$ cat src/rtl/mips_pkg.sv
// Shared encodings for the multi-cycle MIPS controller: opcodes, funct codes,
// FSM states, instruction classes and the ALU/extender select values.
package mips_pkg;

    localparam logic [5:0] OP_RTYPE = 6'h00;
    localparam logic [5:0] OP_ORI   = 6'h0D;
    localparam logic [5:0] OP_LUI   = 6'h0F;
    localparam logic [5:0] OP_LW    = 6'h23;
    localparam logic [5:0] OP_SW    = 6'h2B;
    localparam logic [5:0] OP_BEQ   = 6'h04;
    localparam logic [5:0] OP_J     = 6'h02;

    localparam logic [5:0] FN_ADDU  = 6'h21;
    localparam logic [5:0] FN_SUBU  = 6'h23;

    localparam logic [1:0] ALU_ADD  = 2'b00;
    localparam logic [1:0] ALU_SUB  = 2'b01;
    localparam logic [1:0] ALU_OR   = 2'b10;

    localparam logic [1:0] EXT_ZERO = 2'b00;
    localparam logic [1:0] EXT_SIGN = 2'b01;
    localparam logic [1:0] EXT_LUI  = 2'b10;

    typedef enum logic [3:0] {
        FETCH, DECODE, EXE, WB_ALU, MEM_ADDR, MEM_RD, WB_MEM, MEM_WR, BRANCH, JUMP, HALT
    } state_e;

    typedef enum logic [3:0] {
        C_ADDU, C_SUBU, C_ORI, C_LUI, C_LW, C_SW, C_BEQ, C_J, C_ILL
    } iclass_e;

endpackage

$ cat src/rtl/mc_decode.sv
// Pure combinational opcode/funct classifier; anything unrecognised is C_ILL.
module mc_decode
    import mips_pkg::*;
(
    input  logic [31:0] instr_i,
    output logic [3:0]  cls_o
);
    iclass_e cls;
    logic    unused_fields;

    // rs/rt/rd/shamt/immediate never influence the class
    assign unused_fields = ^instr_i[25:6];

    always_comb begin
        cls = C_ILL;
        case (instr_i[31:26])
            OP_RTYPE: begin
                if (instr_i[5:0] == FN_ADDU)      cls = C_ADDU;
                else if (instr_i[5:0] == FN_SUBU) cls = C_SUBU;
            end
            OP_ORI:  cls = C_ORI;
            OP_LUI:  cls = C_LUI;
            OP_LW:   cls = C_LW;
            OP_SW:   cls = C_SW;
            OP_BEQ:  cls = C_BEQ;
            OP_J:    cls = C_J;
            default: cls = C_ILL;
        endcase
    end

    assign cls_o = cls;

endmodule

$ cat src/rtl/mc_ctrl.sv
// Multi-cycle MIPS control FSM: sequences fetch/decode/execute/memory/write-back
// and counts retired instructions (one per pc_we pulse).
module mc_ctrl
    import mips_pkg::*;
(
    input  logic        clk,
    input  logic        rst,
    input  logic [31:0] instr,
    input  logic        alu_zero,
    input  logic        mem_ready,
    output logic        ir_we,
    output logic        pc_we,
    output logic        npc_sel,
    output logic        isJump,
    output logic        reg_we,
    output logic        reg_dst,
    output logic        mem_to_reg,
    output logic        alu_src,
    output logic [1:0]  ext_op,
    output logic [1:0]  alu_op,
    output logic        mem_re,
    output logic        mem_we,
    output logic        illegal,
    output logic [15:0] retired
);
    state_e      state_q, state_d;
    iclass_e     cls_q, cls_d, dec_cls;
    logic [3:0]  dec_raw;
    logic        illegal_q, illegal_d;
    logic [15:0] retired_q, retired_d;
    logic        ex_src;
    logic [1:0]  ex_ext, ex_op;
    logic        unused_zero;

    // branch outcome is resolved in the datapath, not here
    assign unused_zero = alu_zero;

    mc_decode u_dec (
        .instr_i (instr),
        .cls_o   (dec_raw)
    );
    assign dec_cls = iclass_e'(dec_raw);

    always_ff @(posedge clk) begin
        if (!rst) begin
            state_q   <= FETCH;
            cls_q     <= C_ILL;
            illegal_q <= 1'b0;
            retired_q <= '0;
        end else begin
            state_q   <= state_d;
            cls_q     <= cls_d;
            illegal_q <= illegal_d;
            retired_q <= retired_d;
        end
    end

    // ALU steering for the register-register / immediate ALU class
    always_comb begin
        ex_src = 1'b0;
        ex_ext = EXT_ZERO;
        ex_op  = ALU_ADD;
        case (cls_q)
            C_SUBU: ex_op = ALU_SUB;
            C_ORI: begin
                ex_src = 1'b1;
                ex_ext = EXT_ZERO;
                ex_op  = ALU_OR;
            end
            C_LUI: begin
                ex_src = 1'b1;
                ex_ext = EXT_LUI;
                ex_op  = ALU_ADD;
            end
            default: ;
        endcase
    end

    always_comb begin
        state_d    = state_q;
        cls_d      = cls_q;
        ir_we      = 1'b0;
        pc_we      = 1'b0;
        npc_sel    = 1'b0;
        isJump     = 1'b0;
        reg_we     = 1'b0;
        reg_dst    = 1'b0;
        mem_to_reg = 1'b0;
        alu_src    = 1'b0;
        ext_op     = EXT_ZERO;
        alu_op     = ALU_ADD;
        mem_re     = 1'b0;
        mem_we     = 1'b0;
        case (state_q)
            FETCH: begin
                ir_we   = 1'b1;
                state_d = DECODE;
            end
            DECODE: begin
                cls_d = dec_cls;
                case (dec_cls)
                    C_ADDU, C_SUBU, C_ORI, C_LUI: state_d = EXE;
                    C_LW, C_SW:                   state_d = MEM_ADDR;
                    C_BEQ:                        state_d = BRANCH;
                    C_J:                          state_d = JUMP;
                    default:                      state_d = HALT;
                endcase
            end
            EXE: begin
                alu_src = ex_src;
                ext_op  = ex_ext;
                alu_op  = ex_op;
                state_d = WB_ALU;
            end
            WB_ALU: begin
                alu_src = ex_src;
                ext_op  = ex_ext;
                alu_op  = ex_op;
                reg_we  = 1'b1;
                reg_dst = (cls_q == C_ADDU) || (cls_q == C_SUBU);
                pc_we   = 1'b1;
                state_d = FETCH;
            end
            MEM_ADDR: begin
                alu_src = 1'b1;
                ext_op  = EXT_SIGN;
                state_d = (cls_q == C_LW) ? MEM_RD : MEM_WR;
            end
            MEM_RD: begin
                alu_src = 1'b1;
                ext_op  = EXT_SIGN;
                mem_re  = 1'b1;
                if (mem_ready) state_d = WB_MEM;
            end
            WB_MEM: begin
                alu_src    = 1'b1;
                ext_op     = EXT_SIGN;
                reg_we     = 1'b1;
                mem_to_reg = 1'b1;
                pc_we      = 1'b1;
                state_d    = FETCH;
            end
            MEM_WR: begin
                alu_src = 1'b1;
                ext_op  = EXT_SIGN;
                mem_we  = 1'b1;
                // the store retires in the same cycle memory accepts it
                if (mem_ready) begin
                    pc_we   = 1'b1;
                    state_d = FETCH;
                end
            end
            BRANCH: begin
                alu_op  = ALU_SUB;
                npc_sel = 1'b1;
                pc_we   = 1'b1;
                state_d = FETCH;
            end
            JUMP: begin
                isJump  = 1'b1;
                pc_we   = 1'b1;
                state_d = FETCH;
            end
            HALT:    state_d = HALT;
            default: state_d = FETCH;
        endcase
    end

    assign illegal_d = illegal_q | (state_d == HALT);
    assign retired_d = pc_we ? retired_q + 16'd1 : retired_q;
    assign illegal   = illegal_q;
    assign retired   = retired_q;

endmodule

$ cat config.mk
export PLATFORM = ihp-sg13g2
export DESIGN_NAME = mc_ctrl
export DESIGN_NICKNAME = d
export VERILOG_FILES = /design/src/rtl/mips_pkg.sv /design/src/rtl/mc_decode.sv /design/src/rtl/mc_ctrl.sv
export SDC_FILE = /design/constraint.sdc
export NUM_CORES = 1
export LEC_CHECK = 0
export BUFFER_PORTS_ARGS = -buffer_cell sg13g2_buf_4
export CORE_MARGIN = 24
export CORE_UTILIZATION = 40
export DETAILED_ROUTE_END_ITERATION = 10
export GPL_ROUTABILITY_DRIVEN = 0
export HOLD_SLACK_MARGIN = 0.02
export PLACE_DENSITY = 0.66
export SETUP_SLACK_MARGIN = 0.05
export SLEW_MARGIN = 10
export SYNTH_ARGS = -nofsm -noshare
export SYNTH_HDL_FRONTEND = slang
export SYNTH_HIERARCHICAL = 1
export SYNTH_SLANG_ARGS = --single-unit
$ cat constraint.sdc
create_clock -name clk -period 2.15 [get_ports clk]
set_input_delay 0.215 -clock clk [delete_from_list [all_inputs] [get_ports clk]]
set_output_delay 0.215 -clock clk [all_outputs]
set_load 0.02 [all_outputs]
==> results of run 1 <==
==> registers in the layout, summed over array words and instances, names as in the netlist <==
register and count:
state_q 4, retired 16, cls_q 4, illegal 1
==> logic make-up (layout without fill, tap and decap cells) <==
group / Yosys count / after routing / share of synthesized area [%]
and+or+nand+nor: 111 / 111 / 34.9
AOI/OAI and AO/OA: 41 / 41 / 13.3
DFF: 25 / 25 / 41.5
buffers and inverters: 22 / 78 / 5.59
muxes: 5 / 5 / 3.07
xor gates and xnor gates: 3 / 3 / 1.48
other: 1 / 25 / 0.246
==> cell type report <==
class	instances	share of cell area [%]
clock inverters	3	0.423
tie cells	25	4.70
multi-input cells	160	40.3
clock buffers	5	1.88
repair buffers	56	19.0
inverters	14	1.97
flip-flops and latches	25	31.7
==> worst min-delay path, delay by kind of cell <==
family                 cells  cell delay [ps]
buffers and inverters      2              160
AND/OR/NAND/NOR            1               60
==> final timing paths <==
check | endpoint | startpoint | slack (ps) | cells past startpoint
min reg2reg | illegal | illegal | 310 | 2
max reg2reg | retired[10] | state_q[2] | 810 | 6
min | retired[14] | rst | 270 | 3
max | alu_op[0] | state_q[3] | 800 | 6
==> report_power, final <==
group          internal [mW]  switching [mW]
logic                 0.0560          0.0669
clock network         0.0901          0.0994
registers              0.643         0.00912
==> metal layers <==
layer | routed length, um | vias up | global-route usage, %
Metal1 | - | 870 | -
Metal5 | 0 | - | 0
Metal3 | 2550 | 12 | 7.42
Metal2 | 3420 | 679 | 12.6
Metal4 | 85 | 0 | 0
==> layout by cell type (no fill, tap or decap), types with 3 or more instances in the layout <==
cell type	Yosys	final
sg13g2_nand2b_1	6	6
sg13g2_and2_1	11	11
sg13g2_a21o_1	3	3
sg13g2_nand4_1	8	8
sg13g2_nand2_1	23	23
sg13g2_nor2b_1	7	7
sg13g2_tiehi	1	25
sg13g2_nand3_1	7	7
sg13g2_dfrbpq_1	25	25
sg13g2_inv_1	14	17
sg13g2_buf_1	3	11
sg13g2_nor2_1	18	18
sg13g2_mux2_1	5	5
sg13g2_a21oi_1	19	19
sg13g2_nor3_1	9	9
sg13g2_and3_1	4	4
sg13g2_nor4_1	4	4
sg13g2_buf_4	4	50
sg13g2_o21ai_1	16	16
sg13g2_or3_1	5	5
==> synthesized netlist by cell type (3+ instances only) <==
cell,n,area (um2)
sg13g2_nand2_1,23,167
sg13g2_o21ai_1,16,145
sg13g2_and3_1,4,50.8
sg13g2_nor4_1,4,43.5
sg13g2_a21o_1,3,38.1
sg13g2_dfrbpq_1,25,1220
sg13g2_nor3_1,9,81.6
sg13g2_mux2_1,5,90.7
sg13g2_and2_1,11,99.8
sg13g2_nand4_1,8,87.1
sg13g2_or3_1,5,63.5
sg13g2_nor2_1,18,131
sg13g2_nor2b_1,7,63.5
sg13g2_buf_4,4,58.1
sg13g2_buf_1,3,21.8
sg13g2_nand2b_1,6,54.4
sg13g2_a21oi_1,19,172
sg13g2_inv_1,14,76.2
sg13g2_nand3_1,7,63.5
==> metrics by stage <==
stage	std cells	util [%]
final	288	54.3
after global routing	288	54.3
after CTS	288	54.3
after detailed placement	280	53.1
after global placement	280	53.1
after floorplan	232	-
==> out/results.md, run 1 <==
| Parameter | Value | Unit |
| --- | --- | --- |
| Area of the multi-input gates | 1550 | um2 |
| Detailed-route wire length | 6060 | um |
| Largest stage delay, worst path | 240 | ps |
| Placeable core region | 7110 | um2 |
| Number of buffer cells added on primary ports | 45 | - |
| Half-perimeter wire length of the detailed placement result | 5050 | um |
| Max-fanout violation count | 0 | - |
| Post-synthesis instance area | 2950 | um2 |
| Count of cell types in the netlist | 31 | - |
| CP cell instances | buf_1 > nor4_1 > nand2_1 > nor2_1 > a21o_1 > buf_4 | - |
| ANT cells | 0 | - |
| Pins Over Slew Limit | 0 | - |
| Worst Hold Class | input pin to flip-flop | - |
| Placed standard-cell area | 3770 | um2 |
| Clock tree skew after final layout | 3.26 | ps |
| Ratio of total power to cell area | 250 | nW/um2 |
| CTS sink cnt | 25 | - |
| WP data arrival | 1130 | ps |
| Filler instances | 412 | - |
| Number of top-level design ports | 67 | - |
| Number of antenna violations at the first check in global routing | 0 | - |
| Number of gates resized after CTS | 0 | - |
| Unrepaired setup endpoints after global routing | no | - |
| Number of H-tree levels | 2 | - |
| Cell count after synthesis | 208 | - |
| Global-route wire length before repair | 9920 | um |
| Detailed Routing Iterations Pass 1 | 4 | - |
| Die width | 134 | um |
| Initial standard-cell utilization of the core | 41.5 | % |
| GRT Total Usage | 4.84 | % |
| Fraction of layout instances using a drive strength above 1 | 18.8 | % |
| Pre-CTS setup slack | 721 | ps |
| Number of max-capacitance violations reported | 0 | - |
| CP max FO | 7 | - |
| Kind of cell adding the most delay to the critical path | simple AND/OR/NAND/NOR gates | - |
| Mean post-synth cell area | 14.2 | um2 |
| Outcome | finished, final reports clean | - |
| Site Rows | 22 | - |
| Largest net degree at the start of global routing | 9 | - |
| Worst setup margin | 801 | ps |
| TritonCTS clock tree | done | - |
| CTS buffer count | 5 | - |
| Sequential share of the synthesized area | 41.5 | % |
| # Taps | 0 | - |
| Height of the chip | 134 | um |
| Relative max-transition margin | 87.2 | % |
| Total Nets Final | 323 | - |
| Via Count | 1561 | - |
| Sort of element at the end of the critical path | primary output | - |
| Startpoint type of the worst setup path | flip-flop | - |
| Number of hold-slack violations in the final timing report | 0 | - |
| Residual overflow from global routing | 0 | - |
| Area grow syn2layout | 30.7 | % |
| Post-detailed-route wirelength per cell | 21.0 | um |
| Setup violation total in the final timing report | 0 | - |
| Number of global-route vias before repair | 1621 | - |
| Library cell used as clock root buffer | sg13g2_buf_4 | - |
| Worst hold slack across all endpoints | 273 | ps |
| Total power after layout | 0.965 | mW |
| Clock insertion delay at the later pin of the skew report | 190 | ps |
| Drt via density | 5.42 | - |
| Antenna Nets Post-Route | 0 | - |
| Most used flip-flop cell after synthesis | sg13g2_dfrbpq_1 | - |
| Summed negative setup slack over all endpoints | 0 | ps |
| Buffering stage count on the worst path with inverters included | 2 | - |
| Static power due to leakage | 223 | nW |
| Final period util | 62.8 | % |
| Setup bufs post-CTS | 0 | - |
| CTS Buffer Depth | 2 | - |
| Clock input transition at the sequential cells of the worst setup and hold paths | 50 | ps |
| Critical Setup Path Class | flip-flop to primary output | - |
| Seq. cell area | 1220 | um2 |
| Flops & latches, synth | 25 | - |
| Syn. warnings | 4 | - |
| Data required time of the worst path | 1930 | ps |
| Violation count after the first detailed-routing iteration | 66 | - |
| DRC violations left | 0 | - |
| Die area | 17900 | um2 |
| Shortest period the worst path allows | 1350 | ps |
| Largest vdd supply drop | 2.61 | mV |
| Critical path's slowest cell | sg13g2_dfrbpq_1 | - |
| Max Clock Freq | 741 | MHz |
| Transition time at the pin with the least slew margin | 321 | ps |
| Cts hold-fix bufs | 0 | - |
| Cell area after layout | 3860 | um2 |
Note: power is estimated with default switching activity, not from simulation.
==> run 2: changes to the inputs <==
Settings changed: ABC_AREA set to 1, PLACE_DENSITY 0.66 to 0.7.
Clock period 2.15 ns to 1.1 ns, I/O delays scaled along.
==> run 2 against run 1 <==
Net effect:
- the flow now finishes with violations (negative setup slack)
- die area shrank 3.6%
- non-clock buffer count grew 56
- sequential cell count stayed put
- final area up 16%
- register-to-register slack worse by 940 ps
- wire length increased by 5.8%
- sequential share of layout area is 3.8 points lower
- core utilization rose by 13 points
- power up 110%
- synthesized area shrank 5.6%
- synthesized cell count shrank 0.48%
==> out/results.md, run 2 <==
| Parameter | Value | Unit | Change |
| --- | --- | --- | --- |
| Net switching power | 0.401 | mW | +130% |
| Sort of element at the end of the critical path | flip-flop | - |  |
| Most Frequent Cell on Critical Path | sg13g2_inv_4 | - |  |
| Failing checks | negative setup slack | - |  |
| Sequential share of the synthesized area | 43.9 | % | +2.5 points |
| Drt via density | 4.78 | - | -12% |
| Max Clock Freq | 816 | MHz |  |
| Mean post-synth cell area | 13.5 | um2 | -5.1% |
| Data required time of the worst path | 1160 | ps | -770 ps |
| DRC violations left | 0 | - | unchanged |
| Post-detailed-route wirelength per cell | 18.3 | um | -13% |
| Total Nets Final | 385 | - | +19% |
| Area grow syn2layout | 60.1 | % |  |
| Number of buffer cells added on primary ports | 45 | - | unchanged |
| Library cell used as clock root buffer | sg13g2_buf_4 | - |  |
| Ratio of total power to cell area | 452 | nW/um2 | +81% |
| Die area | 17300 | um2 | -3.6% |
| Placed standard-cell area | 4010 | um2 | +6.3% |
| CP cell instances | inv_4 > buf_1 > nor3_2 > nand2_1 > nand2_2 > inv_4 > nor2_2 > nand3_1 > nand2b_2 > and2_1 > nor3_1 | - |  |
| Largest register FFs | 16 | - | unchanged |
| Detailed-route wire length | 6410 | um | +5.8% |
| Simple logic cell fraction of the synthesized area | 38.9 | % | +4.0 points |
| Metal2 routed wirelength after detailed routing | 3690 | um | +7.9% |
| Flops & latches, synth | 25 | - | unchanged |
| Metal4 Wirelength | 27 | um | -68% |
| Placed Instances | 321 | - | +15% |
| Number of hold-slack violations in the final timing report | 0 | - | unchanged |
| Largest area contributor in the netlist | sg13g2_dfrbpq_1 | - |  |
| CTS sink cnt | 25 | - | unchanged |
| Placeable core region | 6590 | um2 | -7.2% |
| CTS buffer count | 5 | - | unchanged |
| Number of top-level design ports | 67 | - | unchanged |
| Detailed Routing Iterations Pass 1 | 4 | - | unchanged |
| Cts hold-fix bufs | 0 | - | unchanged |
| Static power due to leakage | 162 | nW | -27% |
| Post-synthesis instance area | 2790 | um2 | -5.6% |
| Initial standard-cell utilization of the core | 42.3 | % | +0.73 points |
| Unrepaired setup endpoints after global routing | yes | - |  |
| Total power after layout | 2.01 | mW | +110% |
| TritonCTS clock tree | done | - |  |
| Most common cell after layout, fill and taps aside | sg13g2_buf_1 | - |  |
| Final period util | 111 | % |  |
| Critical path's slowest cell | sg13g2_dfrbpq_2 | - |  |
| Non-filler cells, final | 350 | - | +22% |
| Number of max-capacitance violations reported | 0 | - | unchanged |
| Worst setup margin | -126 | ps | -926 ps |
| Filler instances | 351 | - | -15% |
| Metal3 wire len | 2690 | um | +5.4% |
| Share of cell area taken by muxes after synthesis | 0 | % | -3.1 points |
| Number of antenna violations at the first check in global routing | 0 | - | unchanged |
| Critical Setup Path Class | flip-flop to flip-flop | - |  |
| Die width | 131 | um | -1.8% |
| Global-route wire length before repair | 10400 | um | +4.4% |
| Fraction of layout instances using a drive strength above 1 | 36.9 | % | +18 points |
| Height of the chip | 131 | um | -1.8% |
| CTS Buffer Depth | 2 | - | unchanged |
| Fraction of synthesized cell area in xor and xnor cells | 1.56 | % | +0.087 points |
| Complex-gate fraction of the synthesized area | 8.79 | % | -4.5 points |
| Main combinational cell family by area after synthesis | simple AND/OR/NAND/NOR gates | - |  |
| Relative max-transition margin | 93.7 | % | +6.5 points |
| Most used flip-flop cell after synthesis | sg13g2_dfrbpq_1 | - |  |
| WP data arrival | 1290 | ps | +160 ps |
| Number of stages on the worst hold path | 3 | - | unchanged |
| Max-fanout violation count | 0 | - | unchanged |
| Cell area after layout | 4460 | um2 | +16% |
| Summed negative setup slack over all endpoints | -1060 | ps | -1060 ps |
| Largest net degree at the start of global routing | 9 | - | unchanged |
| Share of the synthesized area in the top cell type | 43.9 | % | +2.5 points |
| Cell count after synthesis | 207 | - | -0.48% |
| Outcome | finished with violations | - |  |
| Half-perimeter wire length of the detailed placement result | 5010 | um | -0.82% |
| Residual overflow from global routing | 0 | - | unchanged |
| Area contributors post-synth | sg13g2_dfrbpq_1, sg13g2_nand2_1, sg13g2_nor2_1 | - |  |
| Setup violation total in the final timing report | 16 | - | +16 |
| Number of global-route vias before repair | 1739 | - | +7.3% |
| Commonest cells post-synth | sg13g2_nand2_1, sg13g2_nor2_1, sg13g2_dfrbpq_1, sg13g2_inv_1, sg13g2_a21oi_1 | - |  |
| Clock insertion delay at the later pin of the skew report | 200 | ps | about the same |
| Largest stage delay, worst path | 220 | ps | -20 ps |
| Startpoint type of the worst setup path | flip-flop | - |  |
| Uppermost metal layer occupied by signal nets | Metal4 | - |  |
| Switching power share of the total | 19.9 | % | +1.7 points |
| Portion of total power attributed to sequential cells | 64.2 | % | -3.4 points |
| Share of total power in the clock network | 19.2 | % | -0.5 points |
| Site Rows | 21 | - | -4.5% |
| Worst Hold Class | input pin to flip-flop | - |  |
| ANT cells | 0 | - | unchanged |
| # Taps | 0 | - | unchanged |
| CP max FO | 4 | - | -3 |
| Internal portion of total power | 1.61 | mW | +100% |
| Syn. warnings | 4 | - | unchanged |
| Cell count of the worst reg-to-reg path | 11 | - | +5 |
| Dominant cell by count in the synthesized netlist | sg13g2_nand2_1 | - |  |
| GRT Total Usage | 5.21 | % | +0.37 points |
| Clock tree skew after final layout | 5.52 | ps | +2.25 ps |
| Clock input transition at the sequential cells of the worst setup and hold paths | 50 | ps | about the same |
| Largest vdd supply drop | 3.51 | mV | +34% |
| Via Count | 1674 | - | +7.2% |
| Violation count after the first detailed-routing iteration | 89 | - | +35% |
| Antenna Nets Post-Route | 0 | - | unchanged |
| Top library cells by usage in the layout, fill and taps aside | sg13g2_buf_1, sg13g2_buf_4, sg13g2_nand2_1 | - |  |
| Logic pwr share | 16.6 | % | +3.9 points |
| Pins Over Slew Limit | 0 | - | unchanged |
| Number of H-tree levels | 2 | - | unchanged |
| Count of cell types in the netlist | 27 | - | -13% |
| Shortest period the worst path allows | 1230 | ps |  |
| Transition time at the pin with the least slew margin | 158 | ps | -163 ps |
[run 2: kinds of logic after synthesis]
| logic type | count (synthesis) |
|---|---|
| flops | 25 |
| compound gates | 26 |
| xor+xnor | 3 |
| other cells | 1 |
| buf+inv | 30 |
| simple gates | 122 |
[run 2: what timing repair did]
action,4_1_cts,5_1_grt
resized for setup,12,31
endpoints found under the setup margin,23,36
hold endpoints to repair,0,0
pin swaps,7,9
setup buffers,20,16
[run 2: power by group through the flow]
| stage | logic [mW] | clock network [mW] | registers (mW) |
|---|---|---|---|
| 3_5_place_dp | 0.270 | 0 | 1.31 |
| 5_1_grt | 0.372 | 0.432 | 1.29 |
| 2_1_floorplan | 0.127 | 0 | 1.32 |
| 3_3_place_gp | 0.267 | 0 | 1.31 |
| 6_report | 0.334 | 0.387 | 1.29 |
| 4_1_cts | 0.292 | 0.399 | 1.29 |
[run 2: area by class of cell]
type | count | area (um2) | share of cell area (%)
Inverter | 29 | 181 | 4.07
Tie cell | 25 | 181 | 4.07
Clock buffer | 5 | 72.6 | 1.63
Timing Repair Buffer | 112 | 1270 | 28.5
Sequential cell | 25 | 1240 | 27.9
Clock inverter | 3 | 16.3 | 0.366
Multi-Input combinational cell | 151 | 1500 | 33.5
[run 2: worst paths after layout]
kind                            slack [ps]          end  startpoint
worst max-delay path                  -130  retired[10]  state_q[1]
worst min-delay path                    80   retired[9]         rst
worst max register to register        -130  retired[10]  state_q[1]
worst min register to register         310      illegal     illegal
[run 2: metal layers]
layer | GRT usage, % | vias to the layer above
Metal5 | 0 | -
Metal4 | 0 | 0
Metal3 | 7.71 | 6
Metal2 | 13.8 | 714
Metal1 | - | 954
[run 2: stage by stage]
step / hold WS [ps] / worst slack (ps) / util, %
after floorplan: 196 / -331 / -
after global placement: 291 / -80.5 / 60.8
after detailed placement: 293 / -111 / 60.8
after CTS: 80.5 / -102 / 65.4
after global routing: 72.1 / -219 / 67.7
final: 83.0 / -126 / 67.7
[run 2: worst max-delay path: cells and delay by family (launching register included)]
kind,cells,cell delay (ps)
DFF,1,220
and+or+nand+nor,8,730
buffers and inverters,3,150
==> run 3: changes to the inputs <==
Settings changed: PLACE_DENSITY 0.7 to 0.67.
Clock period 1.1 ns to 1.4 ns, I/O delays scaled along.
==> run 3 against run 2 <==
Net effect:
- the run now ends clean
- clock-buffer cell count did not move
- global-route usage decreased by 0.56 points
- clock skew about the same
- setup slack better by 210 ps
- die area is the same
- sequential power shrank 21%
- largest power group unchanged
==> out/results.md, run 3 (synthesized netlist as in run 2, its figures left out) <==
| Parameter | Value | Unit | Change |
| --- | --- | --- | --- |
| Clock tree skew after final layout | 5.85 | ps | +0.331 ps |
| Number of antenna violations at the first check in global routing | 0 | - | unchanged |
| Final period util | 93.7 | % | -18 points |
| Ratio of total power to cell area | 380 | nW/um2 | -16% |
| ANT cells | 0 | - | unchanged |
| Largest stage delay, worst path | 240 | ps | +20 ps |
| Cell count of the worst reg-to-reg path | 13 | - | +2 |
| Transition time at the pin with the least slew margin | 188 | ps | +29.5 ps |
| CP max FO | 6 | - | +2 |
| DRC violations left | 0 | - | unchanged |
| CTS sink cnt | 25 | - | unchanged |
| Number of hold-slack violations in the final timing report | 0 | - | unchanged |
| Unrepaired setup endpoints after global routing | yes | - |  |
| Largest net degree at the start of global routing | 9 | - | unchanged |
| TritonCTS clock tree | done | - |  |
| WP data arrival | 1380 | ps | +90 ps |
| Pins Over Slew Limit | 0 | - | unchanged |
| Startpoint type of the worst setup path | flip-flop | - |  |
| Largest vdd supply drop | 2.32 | mV | -34% |
| Half-perimeter wire length of the detailed placement result | 4800 | um | -4.1% |
| Site Rows | 21 | - | unchanged |
| Global-route wire length before repair | 9250 | um | -11% |
| Number of buffer cells added on primary ports | 45 | - | unchanged |
| Buffering stage count on the worst path with inverters included | 2 | - | -1 |
| Most common cell after layout, fill and taps aside | sg13g2_buf_4 | - |  |
| Summed negative setup slack over all endpoints | 0 | ps | +1060 ps |
| Fraction of layout instances using a drive strength above 1 | 29.7 | % | -7.2 points |
| Violation count after the first detailed-routing iteration | 110 | - | +24% |
| Post-detailed-route wirelength per cell | 19.2 | um | +4.9% |
| # Taps | 0 | - | unchanged |
| Height of the chip | 131 | um | unchanged |
| CTS buffer count | 5 | - | unchanged |
| Top library cells by usage in the layout, fill and taps aside | sg13g2_buf_4, sg13g2_buf_1, sg13g2_nand2_1 | - |  |
| Via Count | 1592 | - | -4.9% |
| Number of top-level design ports | 67 | - | unchanged |
| Placeable core region | 6590 | um2 | unchanged |
| Critical Setup Path Class | flip-flop to flip-flop | - |  |
| Max Clock Freq | 762 | MHz | -6.6% |
| Drt via density | 5.02 | - | +5.0% |
| Cts hold-fix bufs | 0 | - | unchanged |
| Path length in cells of the critical path | 13 | - | +2 |
| Cell area after layout | 4010 | um2 | -10% |
| Total Nets Final | 352 | - | -8.6% |
| Clock insertion delay at the later pin of the skew report | 190 | ps | about the same |
| Largest register FFs | 16 | - | unchanged |
| Setup violation total in the final timing report | 0 | - | -16 |
| Residual overflow from global routing | 0 | - | unchanged |
| Initial standard-cell utilization of the core | 42.3 | % | unchanged |
| Placed standard-cell area | 3710 | um2 | -7.4% |
| Library cell used as clock root buffer | sg13g2_buf_4 | - |  |
| Number of global-route vias before repair | 1590 | - | -8.6% |
| CTS Buffer Depth | 2 | - | unchanged |
| Worst Hold Class | input pin to flip-flop | - |  |
| Sort of element at the end of the critical path | flip-flop | - |  |
| Number of stages on the worst hold path | 3 | - | unchanged |
| CP cell instances | inv_4 > nor3_2 > nand2_2 > nand2b_2 > nor2_2 > nand2_2 > inv_4 > nor3_2 > nand2_2 > nor2b_2 > and2_1 > nor2_1 > nor3_2 | - |  |
| Non-filler cells, final | 317 | - | -9.4% |
| Die area | 17300 | um2 | unchanged |
| Kind of cell adding the most delay to the critical path | simple AND/OR/NAND/NOR gates | - |  |
| Total power after layout | 1.52 | mW | -24% |
| Die width | 131 | um | unchanged |
| Clock input transition at the sequential cells of the worst setup and hold paths | 50 | ps | about the same |
| Shortest period the worst path allows | 1310 | ps | +86.4 ps |
| Number of max-capacitance violations reported | 0 | - | unchanged |
| Detailed-route wire length | 6090 | um | -4.9% |
| Placed Instances | 287 | - | -11% |
| Detailed Routing Iterations Pass 1 | 4 | - | unchanged |
| Area grow syn2layout | 43.8 | % |  |
| GRT Total Usage | 4.65 | % | -0.56 points |
| Static power due to leakage | 180 | nW | +11% |
| Critical path's slowest cell | sg13g2_dfrbpq_2 | - |  |
| Max-fanout violation count | 0 | - | unchanged |
| Outcome | finished, final reports clean | - |  |
| Antenna Nets Post-Route | 0 | - | unchanged |
| Number of H-tree levels | 2 | - | unchanged |
| Data required time of the worst path | 1470 | ps | +310 ps |
| Relative max-transition margin | 92.5 | % | -1.2 points |
-- run 3: cell types whose count changed in the layout (fill, tap and decap cells not counted), moves of 3 or more --
cell           previous run  this run
sg13g2_buf_1             52        33
sg13g2_buf_2             11         1
sg13g2_buf_8              9         0
sg13g2_nor2_1            20        27
sg13g2_nor2_2            14         7
sg13g2_buf_4             45        50
sg13g2_inv_1             25        28
sg13g2_inv_2              4         1
-- run 3: final timing paths --
check / start / endpoint / slack, ps
hold reg to reg: illegal / illegal / 330
setup reg to reg: state_q[1] / retired[6] / 90
setup / recovery: state_q[1] / retired[6] / 90
hold / removal: rst / retired[9] / 120
-- run 3: power breakdown --
group	internal [mW]	switching [mW]	total, mW
registers	1.00	0.0174	1.02
logic	0.0880	0.116	0.204
clock network	0.139	0.161	0.300
-- run 3: area by class of cell --
class	count	area [um2]
repair buffers	79	902
fillers	375	2580
clock inverters	3	16.3
multi-input cells	151	1420
clock buffers	5	72.6
flip-flops and latches	25	1240
tie cells	25	181
inverters	29	176
-- run 3: what timing repair did --
item | 4_1_cts | 5_1_grt
gates resized for setup | 1 | 12
endpoints found under the hold margin | 0 | 0
setup endpoints to repair | 2 | 8
pin swaps | 0 | 8
gates cloned | 0 | 0
setup buffers | 0 | 22
-- run 3: per-layer routing --
layer | track usage (%) | routed length [um] | part of all wire, % | vias up
Metal1 | - | - | - | 883
Metal5 | 0 | 0 | 0 | -
Metal4 | 0 | 23 | 0.38 | 0
Metal2 | 10.9 | 3260 | 53 | 703
Metal3 | 8.04 | 2810 | 46 | 6
-- run 3: worst min-delay path, delay by kind of cell --
kind            cells  cell delay, ps
compound gates      1              30
buf+inv             1              80
simple gates        1              40
-- run 3: metrics by stage --
stage               util, %  hold WS (ps)  setup slack, ps
floorplan                 -           226            -30.6
global placement       56.3           289             84.0
detailed placement     56.3           309             45.7
CTS                    57.8           110             52.5
global route           60.8           109            -16.1
finish                 60.8           118             87.8
